--- config.mk ---
export PLATFORM = ihp-sg13g2
export DESIGN_NAME = aqe_iram_loader_flat
export DESIGN_NICKNAME = d
export VERILOG_FILES = /design/src/rtl/aqe_iram_loader_if.sv /design/src/rtl/aqe_iram_loader.sv /design/src/flat_wrapper.sv
export SDC_FILE = /design/constraint.sdc
export NUM_CORES = 1
export LEC_CHECK = 0
export BUFFER_PORTS_ARGS = -buffer_cell sg13g2_buf_2
export CAP_MARGIN = 0
export CORE_ASPECT_RATIO = 0.9
export CORE_MARGIN = 20
export CORE_UTILIZATION = 57
export DETAILED_ROUTE_END_ITERATION = 10
export PLACE_DENSITY = 0.82
export SLEW_MARGIN = 15
export SYNTH_ARGS = -nofsm -noshare
export SYNTH_HDL_FRONTEND = slang
export SYNTH_SLANG_ARGS = --single-unit
--- constraint.sdc ---
create_clock -name pll_core_cpuclk -period 1.86 [get_ports pll_core_cpuclk]
set_input_delay 0.279 -clock pll_core_cpuclk [delete_from_list [all_inputs] [get_ports pll_core_cpuclk]]
set_output_delay 0.279 -clock pll_core_cpuclk [all_outputs]
set_load 0.005 [all_outputs]
--- src/rtl/aqe_iram_loader_if.sv ---
// aqe_iram_loader_if
//   Bundles the host word stream, the IRAM program-write port and the load
//   status/reset-hold outputs of the boot-time program loader.
//   master : host/test side (drives request and word stream, observes results)
//   slave  : loader side (aqe_iram_loader)
// Signals:
//   ld_start, ld_len[19:0]         load request and line count
//   ld_wvalid, ld_wdata[31:0]      host word stream
//   ld_wready                      word accepted when ld_wvalid && ld_wready
//   prog_wen, prog_waddr[19:0],
//   prog_wdata[127:0]              IRAM line write port
//   ld_busy, ld_done, ld_err       load status
//   cpu_rst_hold_b                 active-low core reset hold
interface aqe_iram_loader_if;
  logic         ld_start;
  logic [19:0]  ld_len;
  logic         ld_wvalid;
  logic [31:0]  ld_wdata;
  logic         ld_wready;
  logic         prog_wen;
  logic [19:0]  prog_waddr;
  logic [127:0] prog_wdata;
  logic         ld_busy;
  logic         ld_done;
  logic         ld_err;
  logic         cpu_rst_hold_b;

  modport master (
    output ld_start, ld_len, ld_wvalid, ld_wdata,
    input  ld_wready, prog_wen, prog_waddr, prog_wdata,
    input  ld_busy, ld_done, ld_err, cpu_rst_hold_b
  );

  modport slave (
    input  ld_start, ld_len, ld_wvalid, ld_wdata,
    output ld_wready, prog_wen, prog_waddr, prog_wdata,
    output ld_busy, ld_done, ld_err, cpu_rst_hold_b
  );
endinterface

--- src/rtl/aqe_iram_loader.sv ---
// aqe_iram_loader
//   Boot-time program loader. Packs four 32-bit host words into one 128-bit
//   IRAM line and writes lines at consecutive addresses starting at
//   BASE_LINE. Holds the core in reset (cpu_rst_hold_b=0) until the image has
//   been loaded without error.
//   Optional feature macro: AQE_LOADER_CHECKSUM_EN -- adds a CHECK state that
//   accepts one trailing word and compares it with the mod-2^32 sum of all
//   data words.
// Ports:
//   pll_core_cpuclk  core clock
//   pad_cpu_rst_b    synchronous active-low reset
//   ld_if            aqe_iram_loader_if.slave (host stream, IRAM port, status)
//
// state   | meaning
// --------+---------------------------------------------------------------
// S_IDLE  | waiting for first load request
// S_FILL  | collecting the four words of the current line
// S_WRITE | one-cycle IRAM write strobe for the completed line
// S_CHECK | waiting for the checksum word (checksum build only)
// S_DONE  | load finished (ok or error); accepts a new request
module aqe_iram_loader #(
  parameter int LINES     = 32768,
  parameter int BASE_LINE = 0
) (
  input logic              pll_core_cpuclk,
  input logic              pad_cpu_rst_b,
  aqe_iram_loader_if.slave ld_if
);

  localparam logic [20:0] LP_LINES  = 21'(LINES);
  localparam logic [20:0] LP_BASE21 = 21'(BASE_LINE);
  localparam logic [19:0] LP_BASE   = 20'(BASE_LINE);

  typedef enum logic [2:0] {
    S_IDLE,
    S_FILL,
    S_WRITE,
`ifdef AQE_LOADER_CHECKSUM_EN
    S_CHECK,
`endif
    S_DONE
  } state_t;

  state_t       r_state;
  logic [19:0]  r_len;
  logic [19:0]  r_line_cnt;
  logic [1:0]   r_word_cnt;
  logic [95:0]  r_buf;
  logic         r_wready;
  logic         r_wen;
  logic [19:0]  r_waddr;
  logic [127:0] r_wdata;
  logic         r_busy;
  logic         r_done;
  logic         r_err;
  logic         r_hold_b;
`ifdef AQE_LOADER_CHECKSUM_EN
  logic [31:0]  r_sum;
`endif

  logic         w_accept;
  logic [20:0]  w_range_end;
  logic         w_range_bad;
  logic         w_last_line;

  assign w_accept    = ld_if.ld_wvalid & r_wready;
  // 21-bit sum so BASE_LINE + ld_len cannot wrap past the limit
  assign w_range_end = LP_BASE21 + {1'b0, ld_if.ld_len};
  assign w_range_bad = w_range_end > LP_LINES;
  assign w_last_line = r_line_cnt == (r_len - 20'd1);

  always_ff @(posedge pll_core_cpuclk) begin
    if (!pad_cpu_rst_b) begin
      r_state    <= S_IDLE;
      r_len      <= '0;
      r_line_cnt <= '0;
      r_word_cnt <= '0;
      r_buf      <= '0;
      r_wready   <= 1'b0;
      r_wen      <= 1'b0;
      r_waddr    <= '0;
      r_wdata    <= '0;
      r_busy     <= 1'b0;
      r_done     <= 1'b0;
      r_err      <= 1'b0;
      r_hold_b   <= 1'b0;
`ifdef AQE_LOADER_CHECKSUM_EN
      r_sum      <= '0;
`endif
    end else begin
      r_wen <= 1'b0;
      case (r_state)
        S_IDLE, S_DONE: begin
          if (ld_if.ld_start) begin
            r_len      <= ld_if.ld_len;
            r_line_cnt <= '0;
            r_word_cnt <= '0;
`ifdef AQE_LOADER_CHECKSUM_EN
            r_sum      <= '0;
`endif
            if (ld_if.ld_len == 20'd0) begin
              r_state  <= S_DONE;
              r_done   <= 1'b1;
              r_err    <= 1'b0;
              r_hold_b <= 1'b1;
            end else if (w_range_bad) begin
              r_state  <= S_DONE;
              r_done   <= 1'b1;
              r_err    <= 1'b1;
              r_hold_b <= 1'b0;
            end else begin
              r_state  <= S_FILL;
              r_busy   <= 1'b1;
              r_wready <= 1'b1;
              r_done   <= 1'b0;
              r_err    <= 1'b0;
              r_hold_b <= 1'b0;
            end
          end
        end

        S_FILL: begin
          if (w_accept) begin
`ifdef AQE_LOADER_CHECKSUM_EN
            r_sum <= r_sum + ld_if.ld_wdata;
`endif
            r_word_cnt <= r_word_cnt + 2'd1;
            if (r_word_cnt == 2'd3) begin
              r_wdata  <= {ld_if.ld_wdata, r_buf};
              r_wen    <= 1'b1;
              r_waddr  <= LP_BASE + r_line_cnt;
              r_wready <= 1'b0;
              r_state  <= S_WRITE;
            end else begin
              // shift in from the top: after three words r_buf = {w2, w1, w0}
              r_buf <= {ld_if.ld_wdata, r_buf[95:32]};
            end
          end
        end

        S_WRITE: begin
          if (w_last_line) begin
`ifdef AQE_LOADER_CHECKSUM_EN
            r_state  <= S_CHECK;
            r_wready <= 1'b1;
`else
            r_state  <= S_DONE;
            r_busy   <= 1'b0;
            r_done   <= 1'b1;
            r_err    <= 1'b0;
            r_hold_b <= 1'b1;
`endif
          end else begin
            r_line_cnt <= r_line_cnt + 20'd1;
            r_state    <= S_FILL;
            r_wready   <= 1'b1;
          end
        end

`ifdef AQE_LOADER_CHECKSUM_EN
        S_CHECK: begin
          if (w_accept) begin
            r_state  <= S_DONE;
            r_wready <= 1'b0;
            r_busy   <= 1'b0;
            r_done   <= 1'b1;
            if (r_sum == ld_if.ld_wdata) begin
              r_err    <= 1'b0;
              r_hold_b <= 1'b1;
            end else begin
              r_err    <= 1'b1;
              r_hold_b <= 1'b0;
            end
          end
        end
`endif

        default: r_state <= S_IDLE;
      endcase
    end
  end

  assign ld_if.ld_wready      = r_wready;
  assign ld_if.prog_wen       = r_wen;
  assign ld_if.prog_waddr     = r_waddr;
  assign ld_if.prog_wdata     = r_wdata;
  assign ld_if.ld_busy        = r_busy;
  assign ld_if.ld_done        = r_done;
  assign ld_if.ld_err         = r_err;
  assign ld_if.cpu_rst_hold_b = r_hold_b;

endmodule

--- src/flat_wrapper.sv ---
// flat-port wrapper written by rule: the top's interface ports become plain ports
module aqe_iram_loader_flat 
#(
  parameter int LINES     = 32768,
  parameter int BASE_LINE = 0
)
  (pll_core_cpuclk, pad_cpu_rst_b, ld_if_ld_start, ld_if_ld_len, ld_if_ld_wvalid, ld_if_ld_wdata, ld_if_ld_wready, ld_if_prog_wen, ld_if_prog_waddr, ld_if_prog_wdata, ld_if_ld_busy, ld_if_ld_done, ld_if_ld_err, ld_if_cpu_rst_hold_b);
  aqe_iram_loader_if ld_if_i ();
  input logic pll_core_cpuclk;
  input logic pad_cpu_rst_b;
  input wire logic [$bits(ld_if_i.ld_start)-1:0] ld_if_ld_start;
  input wire logic [$bits(ld_if_i.ld_len)-1:0] ld_if_ld_len;
  input wire logic [$bits(ld_if_i.ld_wvalid)-1:0] ld_if_ld_wvalid;
  input wire logic [$bits(ld_if_i.ld_wdata)-1:0] ld_if_ld_wdata;
  output wire logic [$bits(ld_if_i.ld_wready)-1:0] ld_if_ld_wready;
  output wire logic [$bits(ld_if_i.prog_wen)-1:0] ld_if_prog_wen;
  output wire logic [$bits(ld_if_i.prog_waddr)-1:0] ld_if_prog_waddr;
  output wire logic [$bits(ld_if_i.prog_wdata)-1:0] ld_if_prog_wdata;
  output wire logic [$bits(ld_if_i.ld_busy)-1:0] ld_if_ld_busy;
  output wire logic [$bits(ld_if_i.ld_done)-1:0] ld_if_ld_done;
  output wire logic [$bits(ld_if_i.ld_err)-1:0] ld_if_ld_err;
  output wire logic [$bits(ld_if_i.cpu_rst_hold_b)-1:0] ld_if_cpu_rst_hold_b;
  assign ld_if_i.ld_start = ld_if_ld_start;
  assign ld_if_i.ld_len = ld_if_ld_len;
  assign ld_if_i.ld_wvalid = ld_if_ld_wvalid;
  assign ld_if_i.ld_wdata = ld_if_ld_wdata;
  assign ld_if_ld_wready = ld_if_i.ld_wready;
  assign ld_if_prog_wen = ld_if_i.prog_wen;
  assign ld_if_prog_waddr = ld_if_i.prog_waddr;
  assign ld_if_prog_wdata = ld_if_i.prog_wdata;
  assign ld_if_ld_busy = ld_if_i.ld_busy;
  assign ld_if_ld_done = ld_if_i.ld_done;
  assign ld_if_ld_err = ld_if_i.ld_err;
  assign ld_if_cpu_rst_hold_b = ld_if_i.cpu_rst_hold_b;
  aqe_iram_loader #(.LINES(LINES), .BASE_LINE(BASE_LINE)) u_core (.pll_core_cpuclk(pll_core_cpuclk), .pad_cpu_rst_b(pad_cpu_rst_b), .ld_if(ld_if_i));
endmodule
# [After elaboration in Yosys (flattened, before gate mapping)]
# Cells that the tools add are included.
# Widths: inputs -> output; s select.
[op_classes] n_addsub=3 multipliers=0 div_mod_pow=0 order_cmp=1 eq_ne=12 n_shift=0 n_mux=34 n_bitwise=2 n_reduce_logical=16
[op_table] cell="$mux 20" n=2
[op_table] cell="$pmux 20 s2" n=1
[op_table] cell="$reduce_and 3->1" n=7
[op_table] cell="$add 20x1->20 const B" n=1
[op_table] cell="$eq 20x20->1" n=1
[op_table] cell="$gt 20x16->1 const B" n=1
[op_table] cell="$logic_not 20->1" n=1
[op_table] cell="$sub 20x1->20 const B" n=1
[op_table] cell="$mux 1" n=16
[op_table] cell="$mux 3" n=4
[op_table] cell="$pmux 3 s3" n=1
[op_table] cell="$mux 2" n=4
[op_table] cell="$ne 2x2->1 const B" n=4
[op_table] cell="$pmux 1 s2" n=4
[op_table] cell="$reduce_and 7->1" n=1
[op_table] cell="$eq 3x2->1 const B" n=2
[op_table] cell="$ne 2x1->1 const B" n=3
[op_table] cell="$reduce_and 5->1" n=1
[op_table] cell="$pmux 2 s2" n=1
[op_table] cell="$reduce_bool 2->1" n=2
[op_table] cell="$eq 3x1->1 const B" n=1
[op_table] cell="$logic_not 3->1" n=1
[op_table] cell="$pmux 1 s3" n=1
[op_table] cell="$reduce_bool 3->1" n=1
[op_table] cell="6 further kinds" n=6
[word_totals] register_bits=295 latchBits=0 ram_bits=0 romBits=0 output_inout_bits=154 memories=0

# [Depth between registers and ports, before layout]
[depth] depth_word=5 mapped_depth=13 mapped_depth_nobuf=8

# [Worst setup path after synthesis]
# Ideal clock, no wire load.
[synth_timing] path_kind="reg2reg" start="reg u_core.r_line_cnt[1]" end="reg u_core.r_line_cnt[19]" setup_ps=123 arrival_time_ps=1570 t_required_ps=1737 slack_ps=167 stages_incl_launch_ff=14 n_path_buf=5 path_cell_list="dfrbpq_1 buf_4 and3_1 buf_4 nand4_1 buf_4 nor3_2 and3_1 buf_2 and4_1 buf_2 nand3_1 or4_1 nand4_1"
[synth_via] elab_chain_len=3 word_cells_on_any_way=6 cone_classes="add/sub: 1; eq/ne: 2; mux: 2; reduce/logical: 1"
[synth_rtl] item="from (decl)" line="aqe_iram_loader.sv:46" rtl="logic [19:0] r_line_cnt;"
[synth_rtl] item="from (signal assigned)" line="aqe_iram_loader.sv:154" rtl="r_line_cnt <= r_line_cnt + 20'd1;"
[synth_rtl] item="$add 20x1->20 or $eq 20x20->1 (tied branches)" line="aqe_iram_loader.sv:154, aqe_iram_loader.sv:70"
[synth_rtl] item="$mux 20 or $ne 2x2->1 (tied branches)"
[synth_rtl] item="$pmux 20 s2 or $reduce_and 3->1 (tied branches)"
# Several ways; a longest one is shown, not always the timed one. The select of a mux whose other input is x is not followed.
# A chain may end at the register's enable or synchronous reset.

# [Worst setup path in the final report]
[layout_timing] start="reg u_core.r_len[6]" end="reg u_core.r_wready, in the netlist u_core.ld_if.ld_wready"
[layout_via] elab_chain_len=4
[layout_rtl] item="from (decl)" line="aqe_iram_loader.sv:45" rtl="logic [19:0] r_len;"
[layout_rtl] item="from (signal assigned)" line="aqe_iram_loader.sv:95" rtl="r_len <= ld_if.ld_len;"
[layout_rtl] item="$sub 20x1->20" line="aqe_iram_loader.sv:70" rtl="assign w_last_line = r_line_cnt == (r_len - 20'd1);"
[layout_rtl] item="$eq 20x20->1" line="aqe_iram_loader.sv:70"
[layout_rtl] item="$ne 2x2->1 (no line)"
[layout_rtl] item="$reduce_and 7->1 (no line)"
[layout_rtl] item="to (signal assigned)" line="aqe_iram_loader.sv:79" rtl="r_wready <= 1'b0;"
[layout_rtl] item="to (signal assigned)" line="aqe_iram_loader.sv:114" rtl="r_wready <= 1'b1;"
[layout_rtl] item="to (signal assigned)" line="aqe_iram_loader.sv:132" rtl="r_wready <= 1'b0;"
[layout_rtl] item="to (decl)" line="aqe_iram_loader.sv:49" rtl="logic r_wready;"
# No other way between the ends.

==> reports/results.ini <==
[placed_design]
cell_total_after_placement=1924
pre_cts_ws_ns=0.00891
buffer_ports.inserted=209
post_detail_place_hpwl_um=40300
place.gp.congestion=0.565

[clock_network]
clock_tree_from_tritoncts=built
cts_made_buffers=46
postCtsHoldBufs=0
clock-root-buffer=sg13g2_buf_8
cts_num_sinks=294
worst_skew_pair.late_latency_ns=0.31
clkTransAtPathRegs_ns=0.03
h-tree-depth=3
cts_buffer_depth=3

[job]
max-cap-violations=0

[sta]
fanout_violations=0
final-max-slew-violation-count=0
setup_slack_ns=0.0474
fin_hold_ws_ns=0.154
maxClockFrequency_mhz=552
tns_ns=0
finalClockSkew_ns=0.00690
setup_violations=0
finalHoldViolations=0
fin_crit_ns=1.81
min_period_over_period_pct=97.5
slew_headroom_pct=82.1
tightest_slew_ns=0.449

[logic_synthesis]
synth_top_area_share_pct=60.1
top_cells_by_area_synth=sg13g2_dfrbpq_1 60%, sg13g2_a22oi_1 6.7%, sg13g2_a21oi_1 4.8%, sg13g2_nand2_1 4.6%, sg13g2_nand2b_1 4.4%
yosys.area.top_type=sg13g2_dfrbpq_1
post_synthesis_register_bit_count=294
ys_types=33
ys.warnings.count=1
post_synth.cell_area_avg_sq_um=17.6
syn_area_sq_mm=0.0240
synth_cells=1365
post_synth_most_frequent_cells=294 x sg13g2_dfrbpq_1, 163 x sg13g2_inv_1, 152 x sg13g2_nand2_1, 148 x sg13g2_a22oi_1, 126 x sg13g2_a21oi_1
synth.yosys.seq_area_share_pct=60.1
dominant_cell_by_count_in_the_synthesized_netlist=sg13g2_dfrbpq_1
ys.flop_type=sg13g2_dfrbpq_1

[power_and_ir_drop]
finalPower_uw=14600
vdd_ir_drop_max_mv=16.3
p_leak_uw=0.825
switching_share_pct=15.3
power_switching_uw=2230
power-per-cell-area_mw_per_mm2=477
power.clock.fraction_pct=36.2
share_comb_of_total_power_pct=4.2
power_report.internal_total_uw=12300
seq_power_share_pct=59.6

[worst_setup_path]
crit_buf_inv=3
timing.critical_path.cells=nor4_2 > buf_1 > nand4_1 > a21o_1 > nand3_1 > and4_1 > and4_2 > buf_8 > nand2_2 > buf_1 > a21o_1
critical-path-max-stage-delay_ns=0.24
cp_slowest_cell=sg13g2_and4_2
worst_setup_path_end_kind=register
data_arrival_time_of_the_critical_path_ns=2.00
critical_path_data_required_time_ns=2.05
critPathKind=register to register
critPathMaxFanout=7
critical_path.top_delay_family=simple AND/OR/NAND/NOR gates
critPathLaunchType=register

[finish]
layout-drive-gt1-share_pct=14.9
final-instance-count-excl-fill=1988
number_of_nets_in_the_layout=2042
num_antenna_cells=0
synthToLayoutAreaGrowth_pct=27.6
nFillCells=1746

[global_route]
globalRouteOverflowTotal=0
number_of_antenna_violations_at_the_first_check_in_global_routing=0
maximum_number_of_pins_on_one_net_before_global_route_repair=9
via_count_of_the_first_global_routing_pass=11500
grt.total_usage_pct=10.9
grt_pass1_wl_um=77700

[floorplan]
dieHeight_um=235
floorplan.rows=50
core_outline_area_sq_mm=0.0407
top_level_ports=210
initial_util_pct=58.8
die-width_um=256
tap-cell-count=0
area_enclosed_by_the_die_boundary_sq_mm=0.0601

[route]
first_pass_iteration_count_of_the_detailed_router=7
wl_metal2_um=25200
metal4WireLength_um=1100
viasPerCell=5.58
drc_violations=0
wl_per_cell_um=25.6
dr.max_layer_used=Metal5
postRouteWirelength_um=51000
detail_route.iter0.violations=646
metal3RoutedLength_um=24600
drt.antenna.violating_nets=0
vias=11100

[hold_path]
worst_hold_path_type=input port to register

[outcome]
run_status=finished, final reports clean

## layout by cell type, fill, tap and decap left out, types with 4 or more instances in the layout
cell type	instances
sg13g2_tiehi	294
sg13g2_dfrbpq_1	292
sg13g2_buf_2	224
sg13g2_buf_1	173
sg13g2_inv_1	163
sg13g2_nand2_1	152
sg13g2_a22oi_1	148
sg13g2_a21oi_1	126
sg13g2_nand2b_1	115
sg13g2_nand4_1	81
sg13g2_buf_16	40
sg13g2_nand3_1	18
sg13g2_nor4_1	15
sg13g2_buf_8	15
sg13g2_nor2_1	13
sg13g2_or4_1	13
sg13g2_nor3_1	12
sg13g2_or2_1	12
sg13g2_nor2b_1	11
sg13g2_xor2_1	9
sg13g2_mux2_1	9
sg13g2_buf_4	8
sg13g2_xnor2_1	6
sg13g2_o21ai_1	6
sg13g2_and3_1	5
sg13g2_nand3b_1	4
sg13g2_a221oi_1	4
sg13g2_a21o_1	4
## worst reg2reg max path: cells and delay by family, from the launching register on
family / cells / stage delay, ns
buffers and inverters: 3 / 0.34
DFF: 1 / 0.20
and+or+nand+nor: 6 / 0.90
AOI/OAI and AO/OA: 2 / 0.26
## path summary, 6_finish.rpt
kind | end | from | slack, ns | depth (start not counted)
setup / recovery | u_core.ld_if.ld_wready$_SDFFE_PN0P_ | u_core.r_len[6]$_SDFFE_PN0P_ | 0.05 | 11
hold / removal | u_core.r_len[16]$_SDFFE_PN0P_ | ld_if_ld_len[16] | 0.15 | 3
setup reg to reg | u_core.ld_if.ld_wready$_SDFFE_PN0P_ | u_core.r_len[6]$_SDFFE_PN0P_ | 0.05 | 11
hold reg to reg | u_core.ld_if.prog_wdata[22]$_SDFFE_PN0P_ | u_core.r_buf[22]$_SDFFE_PN0P_ | 0.30 | 2
## state kept, by name, summed over array words and instances (netlist names)
| name | cells |
|---|---|
| u_core.r_buf | 96 |
| u_core.r_line_cnt | 20 |
| u_core.ld_if.ld_err | 1 |
| u_core.ld_if.ld_busy | 1 |
| u_core.ld_if.prog_wen | 1 |
| u_core.ld_if.ld_done | 1 |
| u_core.r_state | 2 |
| u_core.ld_if.prog_wdata | 128 |
| u_core.ld_if.prog_waddr | 20 |
| u_core.ld_if.ld_wready | 1 |
| u_core.r_word_cnt | 2 |
| u_core.r_len | 20 |
| u_core.ld_if.cpu_rst_hold_b | 1 |
## metrics by stage
| stage | area, sq um | utilization, % |
|---|---|---|
| final | 30600 | 75.0 |
| after global placement | 28400 | 69.6 |
| after global routing | 30600 | 75.0 |
| after CTS | 30400 | 74.6 |
| after detailed placement | 28400 | 69.6 |
| after floorplan | 26100 | - |
## power by group through the flow
stage / Combinational, uW / Clock, uW / Sequential (uW)
finish: 608 / 5280 / 8690
global route: 672 / 5510 / 8690
CTS: 564 / 5300 / 8680
detailed placement: 561 / 0 / 8750
global placement: 546 / 0 / 8750
floorplan: 396 / 0 / 8730
## metal layers
metal / up-vias / track usage, %
Metal3: 242 / 19.1
Metal4: 6 / 0.109
Metal1: 5823 / -
Metal2: 5027 / 25.2
Metal5: - / 0
## kinds of logic after synthesis
family | share of synthesized area (%)
AO/OA/AOI/OAI | 12.2
XOR/XNOR | 0.909
buffers and inverters | 8.38
flip-flops | 60.1
multiplexers | 0.682
other | 0.0303
AND/OR/NAND/NOR | 17.7
## repair_timing
| item | in CTS | in global routing |
|---|---|---|
| endpoints found under the setup margin | 1 | 25 |
| setup buffers | 0 | 14 |
| pin swaps | 1 | 7 |
| gates resized for setup | 0 | 12 |
| hold endpoints to repair | 0 | 0 |
## layout make-up
class / instances / area (sq um) / share of cell area (%)
Clock buffer: 49 / 2030 / 6.63
Clock inverter: 1 / 7.26 / 0.0237
Inverter: 163 / 887 / 2.90
Multi-Input combinational cell: 776 / 7560 / 24.7
Sequential cell: 294 / 14400 / 47.1
Tie cell: 294 / 2130 / 6.98
Timing Repair Buffer: 411 / 3550 / 11.6
Power figures use the tool's default switching activity.
